==> config.mk <==
export PLATFORM = ihp-sg13g2
export DESIGN_NAME = if_prefetch_flat
export DESIGN_NICKNAME = d
export VERILOG_FILES = /design/src/rtl/if_prefetch_pkg.sv /design/src/rtl/if_prefetch_if.sv /design/src/rtl/if_prefetch_fifo.sv /design/src/rtl/if_prefetch.sv /design/src/flat_wrapper.sv
export SDC_FILE = /design/constraint.sdc
export NUM_CORES = 1
export LEC_CHECK = 0
export BUFFER_PORTS_ARGS = -buffer_cell sg13g2_buf_4
export CORE_AREA = 20 20 266 269
export CTS_CLUSTER_DIAMETER = 150
export CTS_CLUSTER_SIZE = 5
export DETAILED_ROUTE_END_ITERATION = 16
export DIE_AREA = 0 0 286 289
export PLACE_DENSITY = 0.68
export SLEW_MARGIN = 20
export SYNTH_ARGS = -nofsm -noshare
export SYNTH_HDL_FRONTEND = slang
export SYNTH_SLANG_ARGS = --single-unit
export TNS_END_PERCENT = 20
==> constraint.sdc <==
create_clock -name clk -period 4.1 [get_ports clk]
set_clock_uncertainty 0.1 [all_clocks]
set_input_delay 0.82 -clock clk [delete_from_list [all_inputs] [get_ports clk]]
set_output_delay 0.82 -clock clk [all_outputs]
set_load 0.1 [all_outputs]
==> src/rtl/if_prefetch_pkg.sv <==
`default_nettype none
// +----------------------------------------------------------------------+
// | Module  : if_prefetch_pkg                                            |
// | Brief   : Shared types and defaults for the if_prefetch fetch unit.  |
// |           FSM state encoding, default widths and counter sizing.     |
// | Revision: 1.0  initial release                                       |
// +----------------------------------------------------------------------+
package if_prefetch_pkg;

  // Fetch control FSM encoding (2 bits)
  typedef enum logic [1:0] {
    IF_IDLE  = 2'd0,
    IF_FETCH = 2'd1,
    IF_FLUSH = 2'd2
  } if_state_t;

  localparam int IF_CPU_WIDTH = 32;
  localparam int IF_DEPTH     = 4;
  localparam int IF_PC_STEP   = 4;

  // Counters must hold 0..DEPTH inclusive
  function automatic int cnt_width(input int depth);
    return $clog2(depth) + 1;
  endfunction

endpackage
`default_nettype wire

==> src/rtl/if_prefetch_if.sv <==
`default_nettype none
// +----------------------------------------------------------------------+
// | Module  : if_prefetch_if                                             |
// | Brief   : Bundle of redirect, imem request/response and decode-side  |
// |           handshake signals. master = fetch unit, slave = system.    |
// | Revision: 1.0  initial release                                       |
// +----------------------------------------------------------------------+
interface if_prefetch_if
  import if_prefetch_pkg::*;
#(
  parameter int CPU_WIDTH = IF_CPU_WIDTH
);
  logic                 redirect_valid;
  logic [CPU_WIDTH-1:0] redirect_pc;
  logic                 imem_req_valid;
  logic                 imem_req_ready;
  logic [CPU_WIDTH-1:0] imem_req_addr;
  logic                 imem_rsp_valid;
  logic [CPU_WIDTH-1:0] imem_rsp_data;
  logic                 inst_valid;
  logic                 inst_ready;
  logic [CPU_WIDTH-1:0] inst;
  logic [CPU_WIDTH-1:0] inst_pc;

  modport master (
    input  redirect_valid, redirect_pc,
    output imem_req_valid, imem_req_addr,
    input  imem_req_ready,
    input  imem_rsp_valid, imem_rsp_data,
    output inst_valid, inst, inst_pc,
    input  inst_ready
  );

  modport slave (
    output redirect_valid, redirect_pc,
    input  imem_req_valid, imem_req_addr,
    output imem_req_ready,
    output imem_rsp_valid, imem_rsp_data,
    input  inst_valid, inst, inst_pc,
    output inst_ready
  );
endinterface
`default_nettype wire

==> src/rtl/if_prefetch_fifo.sv <==
`default_nettype none
// +----------------------------------------------------------------------+
// | Module  : if_prefetch_fifo                                           |
// | Brief   : Synchronous FIFO with clear; push+pop allowed together     |
// |           even when full. DEPTH must be a power of 2, >= 2.          |
// | Revision: 1.0  initial release                                       |
// +----------------------------------------------------------------------+
module if_prefetch_fifo
  import if_prefetch_pkg::*;
#(
  parameter int WIDTH = 2 * IF_CPU_WIDTH,
  parameter int DEPTH = IF_DEPTH
) (
  input  wire logic                        clk,
  input  wire logic                        rst_n,
  input  wire logic                        push,
  input  wire logic [WIDTH-1:0]            push_data,
  input  wire logic                        pop,
  input  wire logic                        clear,
  output logic [WIDTH-1:0]                 head,
  output logic                             full,
  output logic                             empty,
  output logic [cnt_width(DEPTH)-1:0]      count
);
  localparam int             AW      = $clog2(DEPTH);
  localparam logic [AW:0]    DEPTH_C = (AW+1)'(DEPTH);

  logic [WIDTH-1:0] mem [DEPTH];
  logic [AW-1:0]    wr_ptr;
  logic [AW-1:0]    rd_ptr;
  logic [AW:0]      cnt;
  logic             do_push;
  logic             do_pop;

  // Accept a push when there is room or the head leaves in the same cycle
  always_comb begin
    do_pop  = pop && !empty;
    do_push = push && (!full || do_pop);
  end

  assign full  = (cnt == DEPTH_C);
  assign empty = (cnt == '0);
  assign count = cnt;
  assign head  = mem[rd_ptr];

  // Storage is not reset; the owner gates the head with empty
  always_ff @(posedge clk) begin
    if (do_push && !clear) begin
      mem[wr_ptr] <= push_data;
    end
  end

  // Pointer and occupancy bookkeeping; clear behaves like a local reset
  always_ff @(posedge clk) begin
    if (!rst_n || clear) begin
      wr_ptr <= '0;
      rd_ptr <= '0;
      cnt    <= '0;
    end else begin
      if (do_push) wr_ptr <= wr_ptr + 1'b1;
      if (do_pop)  rd_ptr <= rd_ptr + 1'b1;
      case ({do_push, do_pop})
        2'b10:   cnt <= cnt + 1'b1;
        2'b01:   cnt <= cnt - 1'b1;
        default: cnt <= cnt;
      endcase
    end
  end
endmodule
`default_nettype wire

==> src/rtl/if_prefetch.sv <==
`default_nettype none
// +----------------------------------------------------------------------+
// | Module  : if_prefetch                                                |
// | Brief   : Instruction fetch front end. Issues sequential imem        |
// |           requests, buffers {pc, inst} in a DEPTH-entry FIFO and     |
// |           hands them to decode; flushes on redirect and drops stale  |
// |           in-flight responses.                                       |
// |           Option macro IF_BYPASS_EN: zero-latency rsp->inst path     |
// |           when the FIFO is empty.                                    |
// | Revision: 1.0  initial release                                       |
// +----------------------------------------------------------------------+
module if_prefetch
  import if_prefetch_pkg::*;
#(
  parameter int                   CPU_WIDTH = IF_CPU_WIDTH,
  parameter int                   DEPTH     = IF_DEPTH,
  parameter logic [CPU_WIDTH-1:0] RESET_PC  = '0,
  parameter int                   PC_STEP   = IF_PC_STEP
) (
  input wire logic      clk,
  input wire logic      rst_n,
  if_prefetch_if.master bus
);
  localparam int                   W       = CPU_WIDTH;
  localparam int                   CW      = cnt_width(DEPTH);
  localparam logic [CW:0]          DEPTH_W = (CW+1)'(DEPTH);
  localparam logic [W-1:0]         STEP    = W'(PC_STEP);
  localparam logic [W-1:0]         ALIGN_M = ~(W'(3));

  if_state_t      state;
  logic [W-1:0]   fetch_pc;
  logic [W-1:0]   rsp_pc;
  logic [CW-1:0]  outstanding;
  logic [CW-1:0]  drop_cnt;

  logic           fifo_full;
  logic           fifo_empty;
  logic [CW-1:0]  fifo_count;
  logic [2*W-1:0] fifo_head;
  logic           fifo_push;
  logic           fifo_pop;

  logic [W-1:0]   redirect_pc_al;
  logic [CW-1:0]  out_after_rsp;
  logic [CW-1:0]  drop_next;
  logic [CW:0]    in_use;
  logic           req_valid;
  logic           req_fire;
  logic           rsp_keep;
  logic           bypass_hit;
  logic           inst_valid;
  logic [W-1:0]   inst_word;
  logic [W-1:0]   inst_addr;

  // Issue/response/drop decisions for the current cycle
  always_comb begin
    redirect_pc_al = bus.redirect_pc & ALIGN_M;
    out_after_rsp  = (bus.imem_rsp_valid && (outstanding != '0)) ?
                     outstanding - 1'b1 : outstanding;
    in_use         = {1'b0, outstanding} + {1'b0, fifo_count};
    req_valid      = (state == IF_FETCH) && (in_use < DEPTH_W) &&
                     !bus.redirect_valid;
    req_fire       = req_valid && bus.imem_req_ready;
    rsp_keep       = bus.imem_rsp_valid && (drop_cnt == '0) &&
                     !bus.redirect_valid;

    if (bus.redirect_valid) begin
      // everything still in flight after this cycle's response is stale
      drop_next = out_after_rsp;
    end else if (bus.imem_rsp_valid && (drop_cnt != '0)) begin
      drop_next = drop_cnt - 1'b1;
    end else begin
      drop_next = drop_cnt;
    end
  end

  // Decode-side presentation: FIFO head, or the live response when bypassing
  always_comb begin
`ifdef IF_BYPASS_EN
    bypass_hit = rsp_keep && fifo_empty;
`else
    bypass_hit = 1'b0;
`endif
    inst_valid = (!fifo_empty || bypass_hit) && !bus.redirect_valid;
    fifo_pop   = inst_valid && bus.inst_ready && !fifo_empty;
    fifo_push  = rsp_keep && !(bypass_hit && bus.inst_ready) &&
                 (!fifo_full || fifo_pop);
    if (!fifo_empty) begin
      inst_word = fifo_head[W-1:0];
      inst_addr = fifo_head[2*W-1:W];
    end else if (bypass_hit) begin
      inst_word = bus.imem_rsp_data;
      inst_addr = rsp_pc;
    end else begin
      inst_word = '0;
      inst_addr = '0;
    end
  end

  assign bus.imem_req_valid = req_valid;
  assign bus.imem_req_addr  = fetch_pc;
  assign bus.inst_valid     = inst_valid;
  assign bus.inst           = inst_word;
  assign bus.inst_pc        = inst_addr;

  // Fetch control FSM with PC, in-flight and drop counters
  always_ff @(posedge clk) begin
    if (!rst_n) begin
      state       <= IF_IDLE;
      fetch_pc    <= RESET_PC;
      rsp_pc      <= RESET_PC;
      outstanding <= '0;
      drop_cnt    <= '0;
    end else begin
      outstanding <= out_after_rsp + {{(CW-1){1'b0}}, req_fire};
      drop_cnt    <= drop_next;

      if (bus.redirect_valid) begin
        fetch_pc <= redirect_pc_al;
        rsp_pc   <= redirect_pc_al;
      end else begin
        if (req_fire) fetch_pc <= fetch_pc + STEP;
        if (rsp_keep) rsp_pc   <= rsp_pc + STEP;
      end

      case (state)
        IF_IDLE:  state <= IF_FETCH;
        IF_FETCH: if (bus.redirect_valid && (out_after_rsp != '0)) state <= IF_FLUSH;
        IF_FLUSH: if (drop_next == '0) state <= IF_FETCH;
        default:  state <= IF_IDLE;
      endcase
    end
  end

  if_prefetch_fifo #(
    .WIDTH (2 * W),
    .DEPTH (DEPTH)
  ) u_fifo (
    .clk       (clk),
    .rst_n     (rst_n),
    .push      (fifo_push),
    .push_data ({rsp_pc, bus.imem_rsp_data}),
    .pop       (fifo_pop),
    .clear     (bus.redirect_valid),
    .head      (fifo_head),
    .full      (fifo_full),
    .empty     (fifo_empty),
    .count     (fifo_count)
  );
endmodule
`default_nettype wire

==> src/flat_wrapper.sv <==
// flat-port wrapper written by rule: the top's interface ports become plain ports
module if_prefetch_flat import if_prefetch_pkg::*;
#(
  parameter int                   CPU_WIDTH = IF_CPU_WIDTH,
  parameter int                   DEPTH     = IF_DEPTH,
  parameter logic [CPU_WIDTH-1:0] RESET_PC  = '0,
  parameter int                   PC_STEP   = IF_PC_STEP
)
  (clk, rst_n, bus_redirect_valid, bus_redirect_pc, bus_imem_req_valid, bus_imem_req_addr, bus_imem_req_ready, bus_imem_rsp_valid, bus_imem_rsp_data, bus_inst_valid, bus_inst, bus_inst_pc, bus_inst_ready);
  if_prefetch_if #(.CPU_WIDTH(CPU_WIDTH)) bus_i ();
  input wire logic clk;
  input wire logic rst_n;
  input wire logic [$bits(bus_i.redirect_valid)-1:0] bus_redirect_valid;
  input wire logic [$bits(bus_i.redirect_pc)-1:0] bus_redirect_pc;
  output wire logic [$bits(bus_i.imem_req_valid)-1:0] bus_imem_req_valid;
  output wire logic [$bits(bus_i.imem_req_addr)-1:0] bus_imem_req_addr;
  input wire logic [$bits(bus_i.imem_req_ready)-1:0] bus_imem_req_ready;
  input wire logic [$bits(bus_i.imem_rsp_valid)-1:0] bus_imem_rsp_valid;
  input wire logic [$bits(bus_i.imem_rsp_data)-1:0] bus_imem_rsp_data;
  output wire logic [$bits(bus_i.inst_valid)-1:0] bus_inst_valid;
  output wire logic [$bits(bus_i.inst)-1:0] bus_inst;
  output wire logic [$bits(bus_i.inst_pc)-1:0] bus_inst_pc;
  input wire logic [$bits(bus_i.inst_ready)-1:0] bus_inst_ready;
  assign bus_i.redirect_valid = bus_redirect_valid;
  assign bus_i.redirect_pc = bus_redirect_pc;
  assign bus_imem_req_valid = bus_i.imem_req_valid;
  assign bus_imem_req_addr = bus_i.imem_req_addr;
  assign bus_i.imem_req_ready = bus_imem_req_ready;
  assign bus_i.imem_rsp_valid = bus_imem_rsp_valid;
  assign bus_i.imem_rsp_data = bus_imem_rsp_data;
  assign bus_inst_valid = bus_i.inst_valid;
  assign bus_inst = bus_i.inst;
  assign bus_inst_pc = bus_i.inst_pc;
  assign bus_i.inst_ready = bus_inst_ready;
  if_prefetch #(.CPU_WIDTH(CPU_WIDTH), .DEPTH(DEPTH), .RESET_PC(RESET_PC), .PC_STEP(PC_STEP)) u_core (.clk(clk), .rst_n(rst_n), .bus(bus_i));
endmodule
==> run metrics, run 1 <==
status=complete, but fails checks; failing checks=fanout limit; worst-path maximum fanout=8; GP Congestion=0.540; Nets=1930; Routed WL=55100 um; Final Non-Filler Cells=1873; final setup fails=0; Filler cells=2783; ANT cells=0; Hold WS=183 ps; Iteration-0 DRC Markers=431; hold_buf cts=0; largest delay contributor family on the critical path=buffers and inverters; routed length on Metal2=28300 um; # Taps=0; Synth Instances=1308; unrepaired setup endpoints after global routing=no; Post-DRT Antenna Nets=0; startpoint types=register; die span in x=286 um; CTS tree=done; vias=10.9k; Metal3 WL=25900 um; hold crit path type=register to register; max-cap violations=0; TritonCTS Sinks=325; GRT overflow=0; Most common cell on crit path=buf_1; Port Buf Inserts=161; period utilisation layout=76.2%; Least-Margin Pin Slew=843 ps; crit path kind=register to primary output; Worst-Skew Late Latency=400 ps; CP arrival=2200 ps; DRC errors left=0; Rows=65; Clock transition at path regs=20 ps; Critical Path Sink Type=primary output; CP max stage delay=690 ps; Synth Cell Area=29900 um^2; antenna violations before repair=0; Fmax=320 MHz; core region area=60400 um^2; pins over their fanout limit=1; all-layer global routing usage=8.67%; Clock Path Buffers=3; register area share after synthesis=53.2%; Hold Violations, Final=0; fin crit period=3120 ps; pwr dens=268 nW/um^2; Die ar.=82700 um^2; Inst Count DP=1776; Area after DPL=33700 um^2; largest net degree at the start of global routing=17; Setup TNS=0 ps; post-CTS setup buffer count=0; Leak=1710 nW; CTS buffer count=82; Max VDD drop=0.00557 V; share of post-route cells with drive strength above 1=14.8%; Post-DP HPWL=40900 um; final max-slew violation count=0; Yosys cell types=38; worst path cell trace=nor3_1 -> buf_1 -> buf_1 -> buf_1 -> nor2b_1 -> buf_4; I/O Pins=168; Slowest cell on crit path=nor3_1; Yosys warning count=1; post-synthesis area per instance=22.9 um^2; Tot Pwr=10.2 mW; Worst EP required=3180 ps; die height=289 um; Synth Register Bits=325; first-pass GRT wire length=84800 um; Root Driver=buf_8; final instance area=38100 um^2; wire per inst=29.4 um; headroom to the max-slew limit=66.4%; max layer used=Metal4; Buf+Inv Stages, Crit Path=4; Initial Utilization=49.6%; Vias per Instance=5.83; Post-CTS Resized=0; Area growth, synth to finish=27.3%; DR WL Metal4=785 um; CTS H-tree lvls=4; highest-count cells in the layout ignoring fill and taps=dfrbpq_1 (325), tiehi (325), mux2_1 (256), buf_4 (162), buf_1 (117); drt first pass iters=4; number of global-route vias before repair=11.9k
-- per-stage QoR --
| step | worst slack (ps) | util, % |
|---|---|---|
| after floorplan | 1280 | - |
| after global placement | 1320 | 55.8 |
| after detailed placement | 1270 | 55.8 |
| after CTS | 845 | 63.1 |
| after global routing | 712 | 63.1 |
| final | 975 | 63.1 |
-- synth_stat cells --
library cell	count	area (um^2)
and4_1	16	232
nand2_2	1	10.9
nand2_1	35	254
tielo	1	7.26
o21ai_1	52	472
nand3b_1	4	50.8
nand2b_1	13	118
nor2b_2	1	12.7
nor3_2	5	81.6
buf_2	33	299
nor2_1	40	290
nor4_1	19	207
a21oi_1	61	553
or4_1	3	43.5
dlygate4sd2_1	1	14.5
nand3_1	35	318
buf_8	34	802
mux4_1	62	2360
and2_1	9	81.6
or2_1	9	81.6
inv_1	21	114
buf_4	22	319
or3_1	4	50.8
a21o_1	11	140
and3_1	14	178
nor2b_1	76	689
a22oi_1	19	206
nor4_2	9	196
xnor2_1	18	261
xor2_1	9	131
nor3_1	14	127
nor2_2	3	32.7
a221oi_1	1	14.5
tiehi	1	7.26
buf_1	48	348
nand4_1	23	250
mux2_1	256	4640
dfrbpq_1	325	15900
-- layer usage --
metal / GRT usage [%] / up-vias
Metal5: 0 / -
Metal4: 0 / 0
Metal3: 14.7 / 135
Metal2: 20.5 / 4968
Metal1: - / 5825
-- tightest hold or removal path, cell delays in order (launching register included) --
cell and delay (ps):
dfrbpq_1 170, nand2_1 40, o21ai_1 40
-- state kept, by name, summed over array words and instances, names as in the netlist, named ones only --
| register | count |
|---|---|
| u_core.u_fifo.wr_ptr | 2 |
| u_core.u_fifo.mem | 248 |
| u_core.u_fifo.count | 3 |
| u_core.bus.imem_req_addr | 30 |
| u_core.outstanding | 3 |
| u_core.state | 2 |
| u_core.u_fifo.rd_ptr | 2 |
| u_core.rsp_pc | 30 |
| u_core.drop_cnt | 3 |
-- where the power goes --
group / switching [mW] / total, mW / internal, mW
Clock: 1.25 / 4.65 / 3.40
Combinational: 0.386 / 0.762 / 0.376
Sequential: 0.127 / 4.80 / 4.67
Total: 1.76 / 10.2 / 8.45
-- worst paths after layout --
check	slack, ps	startpoint	end	cells after the start
min	180	u_core.u_fifo.mem[3][58]	u_core.u_fifo.mem[3][58]	2
max reg2reg	2070	u_core.drop_cnt[0]	u_core.u_fifo.mem[2][17]	6
min reg2reg	180	u_core.u_fifo.mem[3][58]	u_core.u_fifo.mem[3][58]	2
max	980	u_core.u_fifo.count[0]	bus_inst[21]	6
-- area by class of cell --
| class | instances | area [um^2] | area share, % |
|---|---|---|---|
| flip-flops and latches | 325 | 15900 | 41.8 |
| inverters | 21 | 114 | 0.300 |
| clock buffers | 97 | 4380 | 11.5 |
| repair buffers | 279 | 3200 | 8.40 |
| multi-input cells | 822 | 12100 | 31.7 |
| tie cells | 329 | 2390 | 6.27 |
-- cell families after synthesis --
kind of cell | share of synthesized area (%)
other cells | 0.0485
flops | 53.2
compound gates | 4.63
buf+inv | 6.34
simple gates | 11.0
xor+xnor | 1.31
mux | 23.4
Power figures use the tool's default switching activity.
==> run 2, diff against run 1 <==
--- a/config.mk
+++ b/config.mk
@@ -5,13 +5,14 @@
 export SDC_FILE = /design/constraint.sdc
 export NUM_CORES = 1
 export LEC_CHECK = 0
+export ABC_AREA = 1
 export BUFFER_PORTS_ARGS = -buffer_cell sg13g2_buf_4
-export CORE_AREA = 20 20 266 269
+export CORE_AREA = 20 20 263 266
 export CTS_CLUSTER_DIAMETER = 150
 export CTS_CLUSTER_SIZE = 5
 export DETAILED_ROUTE_END_ITERATION = 16
-export DIE_AREA = 0 0 286 289
-export PLACE_DENSITY = 0.68
+export DIE_AREA = 0 0 283 286
+export PLACE_DENSITY = 0.7
 export SLEW_MARGIN = 20
 export SYNTH_ARGS = -nofsm -noshare
 export SYNTH_HDL_FRONTEND = slang
==> constraint.sdc (replaced) <==
create_clock -name clk -period 2.6 [get_ports clk]
set_clock_uncertainty 0.1 [all_clocks]
set_input_delay 0.52 -clock clk [delete_from_list [all_inputs] [get_ports clk]]
set_output_delay 0.52 -clock clk [all_outputs]
set_load 0.1 [all_outputs]
==> run metrics, run 2 <==
final instance area=39100 um^2; core region area=58600 um^2; TritonCTS Sinks=325; largest delay contributor family on the critical path=simple AND/OR/NAND/NOR gates; Buf+Inv Stages, Crit Path=3; period utilisation layout=102%; die span in x=283 um; wire per inst=22.7 um; CP max stage delay=190 ps; area share of and/or/nand/nor cells after synthesis=18.7%; Hold Violations, Final=0; Synth Instances=1920; GP Congestion=0.534; routed length on Metal2=31300 um; Switching Share=17.2%; Filler cells=2810; most frequent cell after synthesis=o21ai_1; Nets=2669; Least-Margin Pin Slew=356 ps; post-synthesis area per instance=15.1 um^2; CP arrival=2810 ps; vias=14.3k; all-layer global routing usage=9.50%; Logic pwr share=6.3%; startpoint types=register; Hold WS=183 ps; max-cap violations=0; synth top area cells=dfrbpq_1 (55%), o21ai_1 (11%), nand2_1 (8.1%); Iteration-0 DRC Markers=631; dpl ws=21.5 ps; Final Non-Filler Cells=2612; final core occ=66.7%; fin crit period=2640 ps; Most common cell on crit path=nand3_1; max FFs per register=248; area leader, netlist=dfrbpq_1; number of global-route vias before repair=14.5k; Post-DP HPWL=44800 um; Final WS setup=-41.7 ps; I/O Pins=168; CTS tree=done; pwr dens=402 nW/um^2; final setup fails=2; Root Driver=buf_8; Initial Utilization=49.5%; Worst EP required=2770 ps; pins over their fanout limit=1; Vias per Instance=5.47; Tot Pwr=15.7 mW; most common cell after layout, fill and taps aside=o21ai_1; Max VDD drop=0.0198 V; worst setup path start=u_core.rsp_pc[4]; Die ar.=80900 um^2; Synth Register Bits=325; Fmax=379 MHz; share of the synthesized area in the top cell type=54.8%; Critical Path Sink Type=register; drt first pass iters=5; Clock transition at path regs=20 ps; share of post-route cells with drive strength above 1=12.8%; Seq pwr share=47.1%; Leak=1510 nW; CTS buffer count=82; final max-slew violation count=0; switching pwr=2.70 mW; largest family of logic cells by synthesized area=compound AO/OA/AOI/OAI gates; Clock Path Buffers=3; failing checks=fanout limit, setup timing; highest-count cells in the layout ignoring fill and taps=o21ai_1 (343), tiehi (325), nand2_1 (322), dfrbpq_1 (322), a21oi_1 (216); Int Pwr=13.0 mW; Synth Flop Type=dfrbpq_1; worst-path maximum fanout=4; Top reg by flops=u_core.u_fifo.mem; post-synthesis mux area share=0%; worst hold start=u_core.u_fifo.mem[1][18]; Post-synth top cells=o21ai_1 (343), nand2_1 (326), dfrbpq_1 (325); GRT overflow=0; largest net degree at the start of global routing=17; hold_buf cts=0; unrepaired setup endpoints after global routing=yes; Port Buf Inserts=161; Clock power frac=46.5%; headroom to the max-slew limit=85.8%; Yosys warning count=1; register area share after synthesis=54.8%; Rows=64; Inst Count DP=2499; worst path cell trace=nand4_1 -> buf_2 -> nor2_2 -> nand3_1 -> nor2_2 -> nand2_2 -> nor2_2 -> nand3_1 -> nor3_2 -> nand4_1 -> nor3_2 -> nand3_1 -> nor3_2 -> nand3_1 -> buf_4 -> nor3_2 -> nand2_2 -> buf_1 -> nand3_1 -> a21oi_2; Worst-Skew Late Latency=400 ps; DRC errors left=0; XOR/XNOR Fraction of Synth Area=0.350%; Area after DPL=34600 um^2; Area growth, synth to finish=34.7%; launching point of the worst reg2reg path=u_core.rsp_pc[4]; Yosys cell types=31; Setup TNS=-77.1 ps; crit path kind=register to register; CTS H-tree lvls=4; die height=286 um; Routed WL=59300 um; # Taps=0; Post-DRT Antenna Nets=0; Slowest cell on crit path=dfrbpq_2; DR WL Metal4=1330 um; Compound-Gate Fraction of Synth Area=18.9%; antenna violations before repair=0; first-pass GRT wire length=93000 um; hold crit path type=register to register; Synth Cell Area=29000 um^2; status=complete, but fails checks; Metal3 WL=26600 um; ANT cells=0
[run 2: final cells by class]
type                       count  area (um^2)  share of cell area (%)
inverter                     199         1110                    2.83
tie                          329         2390                    6.10
clock buffer                  97         4380                    11.2
sequential                   325        15900                    40.7
multi-input combinational   1262        11100                    28.3
timing repair buffer         400         4270                    10.9
[run 2: logic make-up (layout without fill, tap and decap cells)]
logic type	Yosys count	in the layout
other cells	2	329
flops	325	325
simple gates	659	659
buf+inv	331	696
compound gates	596	596
xor+xnor	7	7
[run 2: power groups by stage]
| stage | Combinational [mW] | Sequential (mW) | Clock [mW] |
|---|---|---|---|
| 2_1_floorplan | 0.620 | 7.49 | 0 |
| 3_3_place_gp | 0.947 | 7.43 | 0 |
| 3_5_place_dp | 0.972 | 7.45 | 0 |
| 4_1_cts | 0.983 | 7.40 | 7.36 |
| 5_1_grt | 1.09 | 7.43 | 7.58 |
| 6_report | 0.994 | 7.40 | 7.31 |
[run 2: worst paths after layout]
check	endpoint	depth (start not counted)	slack, ps
min reg2reg	u_core.u_fifo.mem[1][18]	2	180
max	u_core.rsp_pc[30]	20	-40
min	u_core.u_fifo.mem[1][18]	2	180
max reg2reg	u_core.rsp_pc[30]	20	-40
[run 2: layer usage]
layer	vias up	global-route usage (%)	share of wire, %
Metal5	-	0	0.044
Metal4	4	0.0161	2.2
Metal3	241	15.6	45
Metal1	7663	-	-
Metal2	6368	23.2	53
[run 2: worst reg2reg max path, delay by kind of cell, from the launching register on]
kind	cells	stage delay, ps
buffers and inverters	3	310
AOI/OAI and AO/OA	1	60
DFF	1	190
and+or+nand+nor	16	1860
[run 2: what timing repair did]
item	in CTS	in global routing
gates cloned	0	0
setup buffers	0	16
resized for setup	2	12
pin swaps	0	14
endpoints found under the setup margin	10	20
==> run 3, diff against run 2 <==
--- a/config.mk
+++ b/config.mk
@@ -7,14 +7,14 @@
 export LEC_CHECK = 0
 export ABC_AREA = 1
 export BUFFER_PORTS_ARGS = -buffer_cell sg13g2_buf_4
-export CORE_AREA = 20 20 263 266
-export CTS_CLUSTER_DIAMETER = 150
+export CORE_AREA = 20 20 274 277
 export CTS_CLUSTER_SIZE = 5
 export DETAILED_ROUTE_END_ITERATION = 16
-export DIE_AREA = 0 0 283 286
+export DIE_AREA = 0 0 294 297
 export PLACE_DENSITY = 0.7
 export SLEW_MARGIN = 20
 export SYNTH_ARGS = -nofsm -noshare
 export SYNTH_HDL_FRONTEND = slang
+export SYNTH_HIERARCHICAL = 1
 export SYNTH_SLANG_ARGS = --single-unit
 export TNS_END_PERCENT = 20
==> run metrics, run 3 <==
max-cap violations=0; final max-slew violation count=0; share of the synthesized area in the top cell type=51.3%; Setup TNS=-133 ps; Iteration-0 DRC Markers=729; Leak=1770 nW; Slowest cell on crit path=dfrbpq_2; dpl ws=49.6 ps; register area share after synthesis=51.3%; Nets=2712; DRC errors left=0; die height=297 um; status=complete, but fails checks; TritonCTS Sinks=333; drt first pass iters=4; core region area=64200 um^2; Yosys cell types=32; CTS H-tree lvls=4; wire per inst=23.4 um; Fmax=368 MHz; Worst EP required=2760 ps; worst-path maximum fanout=3; fin crit period=2720 ps; Clock Path Buffers=3; Worst-Skew Late Latency=400 ps; die span in x=294 um; ANT cells=0; CTS tree=done; Initial Utilization=49.6%; post-synthesis area per instance=16.6 um^2; max FFs per register=256; startpoint types=register; Top reg by flops=u_core/u_fifo/mem; final setup fails=2; CP arrival=2880 ps; vias=14.7k; first-pass GRT wire length=95700 um; Hold WS=184 ps; Vias per Instance=5.53; area leader, netlist=dfrbpq_1; hold crit path type=register to register; most frequent cell after synthesis=dfrbpq_1; Synth Cell Area=31800 um^2; period utilisation layout=105%; Reg2Reg Setup Slack=-120 ps; pwr dens=394 nW/um^2; Critical Path Sink Type=register; Routed WL=62100 um; Final WS setup=-121 ps; Most common cell on crit path=buf_1; Die ar.=87300 um^2; unrepaired setup endpoints after global routing=yes; share of post-route cells with drive strength above 1=20.9%; most common cell after layout, fill and taps aside=tiehi; CP max stage delay=190 ps; Synth Instances=1919; I/O Pins=168; # Taps=0; Root Driver=buf_8; Synth Flop Type=dfrbpq_1; antenna violations before repair=0; Rows=67; synth top area cells=dfrbpq_1 (51%), o21ai_1 (8.0%), nand2_2 (7.9%); highest-count cells in the layout ignoring fill and taps=tiehi (333), dfrbpq_1 (326), o21ai_1 (281), buf_1 (243), nand2_1 (232); Area growth, synth to finish=27.7%; pins over their fanout limit=1; Max VDD drop=0.0114 V; CTS buffer count=84; Synth Register Bits=333; headroom to the max-slew limit=86.4%; Yosys warning count=5; crit path kind=register to register; all-layer global routing usage=9.01%; Post-DP HPWL=46400 um; Least-Margin Pin Slew=341 ps; largest net degree at the start of global routing=17; Hold Violations, Final=0; failing checks=fanout limit, setup timing; Post-synth top cells=dfrbpq_1 (333), o21ai_1 (281), nand2_1 (233); Area after DPL=35800 um^2; final instance area=40600 um^2; GP Congestion=0.535; number of global-route vias before repair=15.0k; hold_buf cts=0; GRT overflow=0; Port Buf Inserts=163; Post-DRT Antenna Nets=0; Clock transition at path regs=20 ps
[run 3: critical path, delay by kind of cell, from the launching register on]
kind,cells,cell delay (ps)
AOI/OAI and AO/OA,1,70
buffers and inverters,26,1730
DFF,1,190
and+or+nand+nor,5,450
[run 3: report_power, final]
group / total, mW / internal, mW / switching, mW
registers: 7.59 / 7.42 / 0.166
clock network: 7.40 / 5.38 / 2.02
logic: 1.03 / 0.422 / 0.605
[run 3: through the flow]
step                total power [mW]  util (%)  std cells
floorplan                       8.36         -       2253
global placement                8.62      55.8       2506
detailed placement              8.65      55.8       2506
CTS                             16.0      62.7       2607
global route                    16.4      63.3       2657
finish                          16.0      63.3       2657
[run 3: kinds of logic after synthesis]
logic type             synth area share, %
XOR/XNOR                             0.548
AND/OR/NAND/NOR                       19.7
buffers and inverters                 10.6
flip-flops                            51.3
AO/OA/AOI/OAI                         17.8
other                               0.0685
[run 3: final timing paths]
path         cells after the start                          end                   startpoint
max reg2reg                     32  u_core/bus.imem_req_addr[9]  u_core/bus.imem_req_addr[3]
min                              2     u_core/u_fifo/mem[0][31]     u_core/u_fifo/mem[0][31]
min reg2reg                      2     u_core/u_fifo/mem[0][31]     u_core/u_fifo/mem[0][31]
max                             32  u_core/bus.imem_req_addr[9]  u_core/bus.imem_req_addr[3]
[run 3: layout make-up]
cell class / instances / area, um^2
inverters: 153 / 836
repair buffers: 439 / 4500
fillers: 3191 / 23600
multi-input cells: 1294 / 12100
tie cells: 337 / 2450
clock inverters: 1 / 7.26
clock buffers: 100 / 4400
flip-flops and latches: 333 / 16300
[run 3: timing repair]
| action | CTS | global route |
|---|---|---|
| setup endpoints to repair | 1 | 52 |
| resized for setup | 1 | 11 |
| setup buffers | 0 | 50 |
| pin swaps | 0 | 20 |
[run 3: per-layer routing]
metal	vias up	track usage, %	wire, um
Metal1	7804	-	-
Metal4	0	0.151	1910
Metal5	-	0	0
Metal3	311	15.0	27600
Metal2	6586	21.5	32500
